`config.mk`:
```
export PLATFORM = asap7
export DESIGN_NAME = ir_nec_rx
export DESIGN_NICKNAME = d
export VERILOG_FILES = /design/src/rtl/ir_nec_pkg.sv /design/src/rtl/ir_sync_edge.sv /design/src/rtl/ir_nec_rx.sv
export SDC_FILE = /design/constraint.sdc
export NUM_CORES = 1
export LEC_CHECK = 0
export BUFFER_PORTS_ARGS = -buffer_cell BUFx2_ASAP7_75t_R
export CAP_MARGIN = 0
export CORE_ASPECT_RATIO = 1.4
export CORE_MARGIN = 1.2
export CORE_UTILIZATION = 50
export CORNER = TC
export DETAILED_ROUTE_END_ITERATION = 16
export PLACE_DENSITY_LB_ADDON = 0.2
export RECOVER_POWER = 50
export SETUP_SLACK_MARGIN = 2.0
export SLEW_MARGIN = 20
export SYNTH_ARGS = -nofsm -noshare
export SYNTH_HDL_FRONTEND = slang
export SYNTH_SLANG_ARGS = --single-unit
```
`constraint.sdc`:
```
# times in ps, capacitances in fF
create_clock -name clk -period 640 [get_ports clk]
set_clock_uncertainty 20 [all_clocks]
set_input_delay 96 -clock clk [delete_from_list [all_inputs] [get_ports clk]]
set_output_delay 96 -clock clk [all_outputs]
set_load 0.5 [all_outputs]
```
`src/rtl/ir_nec_pkg.sv`:
```
// Shared state encoding and NEC timing windows (microseconds) for ir_nec_rx.
// REP_STOP exists only when IR_NEC_REPEAT_EN is defined.
package ir_nec_pkg;

    typedef enum logic [2:0] {
        IDLE,
        LEAD_L,
        LEAD_H,
        BIT_L,
        BIT_H,
        STOP
`ifdef IR_NEC_REPEAT_EN
        , REP_STOP
`endif
    } state_t;

    localparam logic [13:0] LEAD_L_MIN = 14'd8000;
    localparam logic [13:0] LEAD_L_MAX = 14'd10000;
    localparam logic [13:0] LEAD_H_MIN = 14'd4000;
    localparam logic [13:0] LEAD_H_MAX = 14'd5000;
    localparam logic [13:0] REP_H_MIN  = 14'd2000;
    localparam logic [13:0] REP_H_MAX  = 14'd2500;
    localparam logic [13:0] BURST_MIN  = 14'd400;
    localparam logic [13:0] BURST_MAX  = 14'd700;
    localparam logic [13:0] ONE_H_MIN  = 14'd1400;
    localparam logic [13:0] ONE_H_MAX  = 14'd1900;

    function automatic logic in_win(input logic [13:0] cnt,
                                    input logic [13:0] lo,
                                    input logic [13:0] hi);
        return (cnt >= lo) && (cnt <= hi);
    endfunction

endpackage

```
`src/rtl/ir_sync_edge.sv`:
```
// Two-flop synchronizer for the IR receiver line plus falling/rising edge detect.
module ir_sync_edge (
    input  logic clk,
    input  logic rst_n,
    input  logic ir_in,
    output logic ir_s,
    output logic fall,
    output logic rise
);

    logic s1, s2, s_d;

    always_ff @(posedge clk or negedge rst_n) begin
        if (!rst_n) begin
            s1  <= 1'b1;
            s2  <= 1'b1;
            s_d <= 1'b1;
        end else begin
            s1  <= ir_in;
            s2  <= s1;
            s_d <= s2;
        end
    end

    assign ir_s = s2;
    assign fall = s_d & ~s2;
    assign rise = ~s_d & s2;

endmodule

```
`src/rtl/ir_nec_rx.sv`:
```
// NEC IR frame decoder: measures each mark/space in microseconds and shifts 32 bits LSB first.
// Optional repeat-frame detection is enabled by defining IR_NEC_REPEAT_EN.
module ir_nec_rx
    import ir_nec_pkg::*;
#(
    parameter int unsigned CLK_FREQ_HZ = 50_000_000
) (
    input  logic       clk,
    input  logic       rst_n,
    input  logic       ir_in,
    output logic [7:0] ir_addr,
    output logic [7:0] ir_data,
    output logic       ir_dout_vld,
    output logic       ir_repeat
);

    localparam int unsigned PRESC = CLK_FREQ_HZ / 1_000_000;
    localparam int unsigned PW    = (PRESC > 1) ? $clog2(PRESC) : 1;

    logic          ir_s, fall, rise, edge_any, tick;
    logic [PW-1:0] presc_cnt;
    logic [13:0]   us_cnt, tmax;
    logic [31:0]   sr;
    logic [4:0]    bit_idx;
    logic          shift_en, shift_bit, idx_clr, load, lvl;
    state_t        state, state_nxt;

    ir_sync_edge u_sync (
        .clk   (clk),
        .rst_n (rst_n),
        .ir_in (ir_in),
        .ir_s  (ir_s),
        .fall  (fall),
        .rise  (rise)
    );

    assign edge_any = fall | rise;
    assign tick     = (presc_cnt == PW'(PRESC - 1));

    always_ff @(posedge clk or negedge rst_n) begin
        if (!rst_n) begin
            presc_cnt <= '0;
            us_cnt    <= '0;
        end else begin
            presc_cnt <= (edge_any || tick) ? '0 : presc_cnt + 1'b1;
            if (edge_any)
                us_cnt <= '0;
            else if (tick && us_cnt != '1)
                us_cnt <= us_cnt + 1'b1;
        end
    end

    always_ff @(posedge clk or negedge rst_n) begin
        if (!rst_n) state <= IDLE;
        else        state <= state_nxt;
    end

`ifdef IR_NEC_REPEAT_EN
    logic rep_hit;
`endif

    always_comb begin
        state_nxt = state;
        shift_en  = 1'b0;
        shift_bit = 1'b0;
        idx_clr   = 1'b0;
        load      = 1'b0;
        tmax      = BURST_MAX;
        lvl       = 1'b0;
`ifdef IR_NEC_REPEAT_EN
        rep_hit   = 1'b0;
`endif
        case (state)
            IDLE: if (fall) state_nxt = LEAD_L;
            LEAD_L: begin
                tmax = LEAD_L_MAX;
                if (rise) state_nxt = in_win(us_cnt, LEAD_L_MIN, LEAD_L_MAX) ? LEAD_H : IDLE;
            end
            LEAD_H: begin
                tmax = LEAD_H_MAX;
                lvl  = 1'b1;
                if (fall) begin
                    if (in_win(us_cnt, LEAD_H_MIN, LEAD_H_MAX)) begin
                        state_nxt = BIT_L;
                        idx_clr   = 1'b1;
                    end
`ifdef IR_NEC_REPEAT_EN
                    else if (in_win(us_cnt, REP_H_MIN, REP_H_MAX))
                        state_nxt = REP_STOP;
`endif
                    else
                        state_nxt = IDLE;
                end
            end
            BIT_L: if (rise) state_nxt = in_win(us_cnt, BURST_MIN, BURST_MAX) ? BIT_H : IDLE;
            BIT_H: begin
                tmax = ONE_H_MAX;
                lvl  = 1'b1;
                if (fall) begin
                    shift_bit = in_win(us_cnt, ONE_H_MIN, ONE_H_MAX);
                    shift_en  = shift_bit || in_win(us_cnt, BURST_MIN, BURST_MAX);
                    if (!shift_en)            state_nxt = IDLE;
                    else if (bit_idx == 5'd31) state_nxt = STOP;
                    else                      state_nxt = BIT_L;
                end
            end
            STOP: if (rise) begin
                load      = in_win(us_cnt, BURST_MIN, BURST_MAX) && (sr[23:16] == ~sr[31:24]);
                state_nxt = IDLE;
            end
`ifdef IR_NEC_REPEAT_EN
            REP_STOP: if (rise) begin
                rep_hit   = in_win(us_cnt, BURST_MIN, BURST_MAX);
                state_nxt = IDLE;
            end
`endif
            default: state_nxt = IDLE;
        endcase
        // A phase that outlasts its window is abandoned even if no edge ever arrives.
        if (state != IDLE && !edge_any && ir_s == lvl && us_cnt > tmax)
            state_nxt = IDLE;
    end

    always_ff @(posedge clk or negedge rst_n) begin
        if (!rst_n) begin
            sr          <= '0;
            bit_idx     <= '0;
            ir_addr     <= '0;
            ir_data     <= '0;
            ir_dout_vld <= 1'b0;
        end else begin
            if (idx_clr)
                bit_idx <= '0;
            else if (shift_en)
                bit_idx <= bit_idx + 1'b1;
            if (shift_en)
                sr <= {shift_bit, sr[31:1]};
            if (load) begin
                ir_addr <= sr[7:0];
                ir_data <= sr[23:16];
            end
            ir_dout_vld <= load;
        end
    end

`ifdef IR_NEC_REPEAT_EN
    always_ff @(posedge clk or negedge rst_n) begin
        if (!rst_n) ir_repeat <= 1'b0;
        else        ir_repeat <= rep_hit;
    end
`else
    assign ir_repeat = 1'b0;
`endif

endmodule

```
### Word level (Yosys, flattened, before mapping)

Index checks and enable logic that the tools add are counted.

| word-level totals | value |
|---|---|
| register bits after elaboration | 80 |
| input port bits | 3 |
| output and inout port bits | 18 |
| logic and storage cells | 92 |

| cells by class | value |
|---|---|
| add/sub/neg operators | 3 |
| magnitude comparators | 9 |
| equal/unequal tests | 16 |
| multiplexer cells | 29 |
| bitwise operators | 6 |
| reductions and logical operators | 18 |

Operator list:

| kind | count |
|---|---|
| $pmux W14 S3 | 1 |
| $mux W3 | 10 |
| $mux W14 | 2 |
| $ne A3 B3 Y1 const B | 6 |
| $pmux W3 S6 | 1 |
| $add A14 B1 Y14 const B | 1 |
| $ge A14 B11 Y1 const B | 1 |
| $ge A14 B12 Y1 const B | 1 |
| $ge A14 B13 Y1 const B | 1 |
| $ge A14 B9 Y1 const B | 1 |
| $gt A14 B14 Y1 | 1 |
| $le A14 B10 Y1 const B | 1 |
| $le A14 B11 Y1 const B | 1 |
| $le A14 B13 Y1 const B | 1 |
| $le A14 B14 Y1 const B | 1 |
| $ne A14 B14 Y1 const B | 1 |
| $mux W1 | 10 |
| $mux W5 | 2 |
| $logic_and A1 B1 Y1 | 9 |
| $eq A8 B8 Y1 | 1 |
| $not A8 Y8 | 1 |
| $add A6 B1 Y6 const B | 1 |
| $eq A3 B2 Y1 const B | 2 |
| $eq A3 B3 Y1 const B | 2 |
| other kinds (17) | 22 |

### Depth between registers and ports, before layout

Gate-level depths: netlist of run 1.

| depth | value |
|---|---|
| depth after elaboration | 9 |
| gate-level depth with buffers | 10 |
| mapped depth without buffers | 8 |

### Modules after synthesis

From an unflattened synthesis of run 1, not the netlist that was laid out.

| unflattened totals | value |
|---|---|
| cells, all modules | 447 |
| area total of the unflattened synthesis | 65.595 µm² |

By module, submodules not included:

| module | times used | cells an instance | area each (µm²) | seq. area each (µm²) |
|---|---|---|---|---|
| ir_nec_rx | 1 | 439 | 64.050 | 29.189 |
| ir_sync_edge | 1 | 8 | 1.545 | 1.137 |

### Worst setup path before layout of run 1

Ideal clock, no wire load.

| path | value |
|---|---|
| path kind | register -> register |
| start | reg us_cnt[6] |
| end | reg bit_idx[4] |
| library setup time | 18.8 ps |
| arrival time | 343.0 ps |
| data required time | 601.2 ps |
| path slack | 258.2 ps |
| stages on the path, launching flop included | 11 |
| buffers on the path | 2 |
| clock period less this slack | 381.8 ps |
| cell sequence | DFFASRHQNx1 > BUFx6f > OR4x2 > AOI21x1 > OA211x2 > OR2x2 > BUFx4f > NAND2x2 > OR5x1 > XOR2x2 > AND2x2 |

| on the way | value |
|---|---|
| cells in the longest elaborated chain, start to end | 6 |

Ends and longest elaborated chain:

| item | line | source |
|---|---|---|
| from (decl) | ir_nec_rx.sv:22 | `logic [13:0] us_cnt, tmax;` |
| from (signal assigned) | ir_nec_rx.sv:49 | `us_cnt <= us_cnt + 1'b1;` |
| $ge A14 B12 Y1 (tied with other cells) | ir_nec_pkg.sv:31 | `return (cnt >= lo) && (cnt <= hi);` |
| $logic_and A1 B1 Y1 | ir_nec_pkg.sv:31 |  |
| $mux W1 / $logic_or A1 B1 Y1 (equally long branches) | ir_nec_rx.sv:83, ir_nec_rx.sv:101 |  |
| $mux W1, on equally long branches | ir_nec_rx.sv:82, ir_nec_rx.sv:99 |  |
| $mux W1 | ir_nec_rx.sv:73 | `case (state)` |
| $mux W5 / $reduce_bool A2 Y1 (equally long branches) | n/a |  |
| to (signal assigned) | ir_nec_rx.sv:135 | `bit_idx <= bit_idx + 1'b1;` |
| to (decl) | ir_nec_rx.sv:24 | `logic [4:0] bit_idx;` |

Several ways; a longest one is shown, not always the timed one.
A chain may end at the register's enable or synchronous reset.

### Worst setup path in the final report of run 1

| path | value |
|---|---|
| start | reg us_cnt[5] |
| end | reg bit_idx[4] |

Same word-level chain as after synthesis.

==> results of run 1 <==
[report_power, final]
group / internal, mW / switching, mW / leakage, nW / total [mW]
Combinational: 0.0458 / 0.0538 / 41.1 / 0.0996
Sequential: 0.0899 / 0.0152 / 11.5 / 0.105
Clock: 0.0474 / 0.0514 / 2.30 / 0.0988
Total: 0.183 / 0.120 / 54.9 / 0.303
[worst max-delay path, cell delays in order (launching register included)]
cell and delay [ps]:
DFFASRHQNx1 103, OR4x2 72, AOI21x1 16, OA211x2 32, OR2x2 66, NAND2x2 34, OR5x1 54, XOR2x2 35
AND2x2 19
[cell type report]
cell class,count,share of cell area
Clock buffer,13,0.0211
Clock inverter,3,0.00351
Inverter,38,0.0224
Multi-Input combinational cell,311,0.437
Sequential cell,80,0.406
Tap cell,100,0.0390
Tie cell,81,0.0474
Timing Repair Buffer,24,0.0242
[cells in the mapped netlist, types with 2 or more instances]
cell type	number	share of area
AND2x2	13	0.017
AND3x1	58	0.075
AND4x1	10	0.015
AND5x1	3	0.0051
AO211x2	2	0.0069
AO21x1	15	0.019
AO221x1	2	0.0043
AO22x1	2	0.0039
AO31x2	2	0.0069
AOI211x1	2	0.0051
AOI21x1	38	0.065
BUFx2	22	0.024
BUFx3	12	0.015
BUFx4f	3	0.0051
BUFx6f	2	0.0043
DFFASRHQNx1	80	0.45
INVx1	37	0.024
NAND2x1	39	0.050
NOR2x1	5	0.0064
OA211x2	10	0.017
OA21x2	29	0.044
OAI21x1	12	0.021
OR2x2	10	0.013
OR3x1	19	0.024
OR4x1	10	0.015
OR5x1	4	0.0069
OR5x2	2	0.0039
XNOR2x2	4	0.0094
XOR2x2	11	0.026
[state kept, by name, summed over array words and instances, names as in the netlist]
signal and count:
presc_cnt 6, ir_dout_vld 1, ir_data 8, u_sync.s_d 1, us_cnt 14, bit_idx 5
u_sync.ir_s 1, state 3, u_sync.s1 1, ir_addr 8, sr 32
[per-layer routing]
layer	part of all wire	up-vias
M1	-	1693
M2	0.36	2494
M3	0.57	141
M4	0.053	18
M5	0.012	0
M6	0	0
M7	0	-
[worst paths after layout]
| kind | cells past startpoint | slack, ps | end |
|---|---|---|---|
| max in group asynchronous | 2 | 395 | bit_idx[4] |
| min in group asynchronous | 1 | 44 | ir_data[2] |
| worst max-delay path | 8 | 165 | bit_idx[4] |
| worst min-delay path | 1 | 10 | u_sync.s1 |
| worst max register to register | 8 | 165 | bit_idx[4] |
| worst min register to register | 1 | 27 | u_sync.ir_s |
[cells by family after synthesis]
| logic type | after synthesis | synth area share |
|---|---|---|
| AO/OA/AOI/OAI | 117 | 0.201 |
| XOR/XNOR | 16 | 0.0379 |
| buffers and inverters | 77 | 0.0731 |
| flip-flops | 80 | 0.446 |
| other | 2 | 0.00129 |
| AND/OR/NAND/NOR | 178 | 0.241 |
[per-stage QoR]
| step | worst slack (ps) | instance area [sq um] | util |
|---|---|---|---|
| 5_1_grt | 154 | 74.8 | 0.567 |
| 6_report | 165 | 74.8 | 0.567 |
| 2_1_floorplan | 258 | 71.5 | - |
| 4_1_cts | 170 | 74.8 | 0.567 |
| 3_3_place_gp | 181 | 72.9 | 0.553 |
| 3_5_place_dp | 176 | 72.9 | 0.553 |
==> results.cfg, run 1 <==
[detailed_routing]
avgRoutedWirePerCell_microns = 1.73
routed_wirelength_microns = 1130
drt_iter0_drc = 126
detail-route-antenna-nets = 0
vias_per_cell = 6.69
drtPass1Iterations = 4
m4WireLength_microns = 60
wl_m3_microns = 641
drc = 0
vias = 4346
drt-m2-wl_microns = 410

[die]
initial_utilization = 0.516
die_area_sq_um = 199
die_h_microns = 16.2
die_w_microns = 12.3
ios = 21
num_rows = 50
core-area_sq_um = 132

[clock_tree]
holdBufCountCts = 0
clkSlewWorstSetupHoldPaths_ps = 25
clockRootBuffer = BUFx4
post_cts_resized = 0
cts_max_level = 3
numCtsBuffers = 9
numClockSinks = 80
cts_tree = built
postCtsSetupBuffers = 0
clk_path_buf_depth = 2
clk_latency_ps = 65

[global_routing]
m4_usage = 0.0173
grt_pass1_wl_microns = 1910
grt_use_m2 = 0.148
globalRoute.totalOverflow = 0
grt_use_m3 = 0.166
grt_busiest_layer = M3
grt_pass1_vias = 4161
grt_util_all_layers = 0.0721
grt_max_degree = 45

[critical_path]
critPathKind = flop to flop
r2r_start = us_cnt[5]
endpoint_kind = flop
required_ps = 667
startpoint_type = flop
arrival_ps = 503
crit_fanout = 34
crit_start = us_cnt[5]

[timing]
rsz0062_at_grt = no
finalCritPeriodShare = 0.743
worstMarginPinSlew_ps = 213
setup_viol = 0
relSlewSlack = 0.336
max_freq_mhz = 2100
post-route-min-period_ps = 475
finalHoldViolCount = 0
slew_violations = 0
setup_tns_ps = 0
whs_ps = 9.82

[place]
finalWeightedCongestion = 0.530
port_buffers = 19
placed_cells = 634
dp.final_hpwl_microns = 812

[pwr]
p_per_area_nw_per_um2 = 4060
leakage_nw = 54.9
total_power_mw = 0.303
peakVddDrop_v = 0.00140

[layout]
multi_input_comb_area_sq_um = 32.6
drive_gt1_frac = 0.236
num_antenna_cells = 0
nets = 548
mostFrequentLayoutCells = DFFASRHQNx1, TIEHIx1, AND3x1
register_area_sq_um = 30.3
fillers = 708
syn2layout_area_growth_pct = 9.88
fin_cells = 650

[synth]
ys_warn_count = 1
syn_area_sq_um = 68.0
synth.distinct_cells = 41
synth_top_flop_cell = DFFASRHQNx1
ys_seq_area_frac = 0.446
synthCells = 470
avgSynthCellArea_sq_um = 0.145
ys_ff_latch = 80
async_flop_share = 1.00

[flow_run]
max_cap_viol_count = 0

[min_path]
min_from = ir_in
hold_path_class = input port to flop

[outcome]
status = completed
Power figures use the tool's default switching activity.
==> run 2: changes to the inputs <==
ABC_AREA = 1   (was default)
clock period = 490 ps   (was 640 ps; I/O delays follow)
==> run 2 against run 1 <==
Register-to-register slack worse by 98 ps. Critical endpoint is now sr[11]. Power rose by 9.1%. Clock power up 22%. Utilization rose by 0.17 points. Combinational power down 9.7%. Critical path type unchanged. Non-clock buffer count increased by 3.
==> results.cfg, run 2 <==
[layout]
nets = 642
drive_gt1_frac = 0.202
syn2layout_area_growth_pct = 10.6
regMostFlops = sr
reg_top3 = sr: 32 flops, us_cnt: 14 flops
fillers = 767
finalInstanceArea_sq_um = 81.4
num_antenna_cells = 0
largest_reg_flops = 32
mostFrequentLayoutCells = DFFASRHQNx1, TIEHIx1, INVx1

[critical_path]
crit_fanout = 63
startpoint_type = flop
required_ps = 517
endpoint_kind = flop
arrival_ps = 451
critPathKind = flop to flop

[synth]
synth_top_cell_area_share = 0.412
ys_warn_count = 1
synthCells = 545
synth_area_leaders = DFFASRHQNx1, NAND2x1, OAI21x1
avgSynthCellArea_sq_um = 0.135
yosys.area.top_type = DFFASRHQNx1
yosysMostFrequentCell = DFFASRHQNx1
ys_ff_latch = 80
synth.distinct_cells = 44
synth_top_flop_cell = DFFASRHQNx1
ys_seq_area_frac = 0.412
syn_area_sq_um = 73.6
synthTopCellsByCount = DFFASRHQNx1, INVx1, NAND2x1
async_flop_share = 1.00

[clock_tree]
clk_latency_ps = 65
numClockSinks = 80
post_cts_resized = 0
cts_tree = built
cts_max_level = 3
clkSlewWorstSetupHoldPaths_ps = 26
postCtsSetupBuffers = 0
clk_path_buf_depth = 2
clockRootBuffer = BUFx4
numCtsBuffers = 9

[place]
port_buffers = 19
dp_slack_ps = 77.0
finalWeightedCongestion = 0.584
dp.final_hpwl_microns = 905
placed_area_sq_um = 79.7

[timing]
setup_slack_ps = 66.3
slew_violations = 0
post-route-min-period_ps = 424
rsz0062_at_grt = no
worstMarginPinSlew_ps = 160
max_freq_mhz = 2360
setup_viol = 0
setup_tns_ps = 0
finalHoldViolCount = 0
finalCritPeriodShare = 0.865
relSlewSlack = 0.500

[pwr]
internal-power_mw = 0.190
combPwrFrac = 0.271
leakage_nw = 60.5
total_power_mw = 0.331
switching_share = 0.426
power_switching_mw = 0.141
clock_power_share = 0.366
p_per_area_nw_per_um2 = 4070
power_frac_seq = 0.362
peakVddDrop_v = 0.00166

[die]
die_h_microns = 16.8
die_w_microns = 12.7
die_area_sq_um = 212
core-area_sq_um = 143
initial_utilization = 0.514
ios = 21
num_rows = 52

[detailed_routing]
avgRoutedWirePerCell_microns = 1.59
detail-route-antenna-nets = 0
drtPass1Iterations = 3
drc = 0
vias = 4577
vias_per_cell = 6.12
drt_iter0_drc = 120
routed_wirelength_microns = 1190

[global_routing]
grt_pass1_vias = 4346
grt_max_degree = 64
grt_util_all_layers = 0.0709
grt_pass1_wl_microns = 2020
globalRoute.totalOverflow = 0

[min_path]
hold_path_class = input port to asynchronous set/reset pin

[flow_run]
max_cap_viol_count = 0

[outcome]
status = completed
-- run 2: cell count changes after synthesis, moves of 9 or more --
| cell | previous run | this run |
|---|---|---|
| NOR2x1 | 5 | 59 |
| OR3x1 | 19 | 6 |
| OA211x2 | 10 | 1 |
| AOI21x1 | 38 | 18 |
| BUFx2 | 22 | 7 |
| INVx1 | 37 | 76 |
| OAI21x1 | 12 | 47 |
| AO21x1 | 15 | 43 |
| AND3x1 | 58 | 17 |
| NAND2x1 | 39 | 70 |
| OA21x2 | 29 | 18 |
-- run 2: per-layer routing --
metal,wire length [microns],part of all wire,vias to the layer above,global-route usage
M1,-,-,1821,-
M2,436,0.37,2586,0.146
M3,683,0.57,145,0.164
M4,52,0.044,25,0.0138
M5,20,0.017,0,0.0170
M6,0,0,0,0
M7,0,0,-,0
-- run 2: power by group through the flow --
stage	Combinational [mW]	Sequential, mW	Clock (mW)
finish	0.0899	0.120	0.121
CTS	0.0899	0.120	0.124
floorplan	0.0866	0.117	0
detailed placement	0.0895	0.124	0
global route	0.0940	0.120	0.128
global placement	0.0888	0.124	0
-- run 2: cell families (layout without fill, tap and decap cells) --
logic type | after synthesis | in the layout | synth area share
DFF | 80 | 80 | 0.412
xor gates and xnor gates | 16 | 16 | 0.0349
other | 2 | 81 | 0.00119
adders and majority gates | 3 | 3 | 0.00535
AOI/OAI and AO/OA | 135 | 135 | 0.196
buffers and inverters | 111 | 131 | 0.0919
and+or+nand+nor | 198 | 198 | 0.259
-- run 2: critical path: stages (launching register included) --
cell	delay, ps
DFFASRHQNx1	90
INVx2	39
NAND2x2	16
OR3x1	32
AOI21x1	16
AOI211x1	24
OAI21x1	49
BUFx10	50
OA21x2	39
-- run 2: final timing paths --
path	startpoint	end	slack (ps)	depth (start not counted)
worst max-delay path	us_cnt[9]	sr[11]	66	8
worst min-delay path	rst_n	ir_addr[1]	9	1
worst max register to register	us_cnt[9]	sr[11]	66	8
worst min register to register	u_sync.s1	u_sync.ir_s	25	1
max in group asynchronous	rst_n	us_cnt[4]	327	2
min in group clk	ir_in	u_sync.s1	19	3
-- run 2: final cells by class --
cell class / count / area (sq um) / area share
Multi-Input combinational cell: 352 / 36.4 / 0.447
Clock inverter: 5 / 0.481 / 0.00591
Clock buffer: 11 / 1.20 / 0.0147
Tie cell: 81 / 3.54 / 0.0435
Sequential cell: 80 / 30.3 / 0.372
Timing Repair Buffer: 27 / 2.19 / 0.0269
Inverter: 88 / 4.29 / 0.0527
Tap cell: 104 / 3.03 / 0.0372
-- run 2: repair_timing --
action,4_1_cts,5_1_grt
hold buffers,1,1
setup endpoints to repair,0,0
hold endpoints to repair,1,1
-- run 2: stage by stage --
| stage | instances | utilization | hold slack, ps |
|---|---|---|---|
| after global placement | 730 | 0.556 | 27.3 |
| after global routing | 748 | 0.568 | 9.17 |
| after detailed placement | 730 | 0.556 | 27.4 |
| final | 748 | 0.568 | 8.70 |
| after floorplan | 624 | - | 26.6 |
| after CTS | 747 | 0.568 | 1.17 |
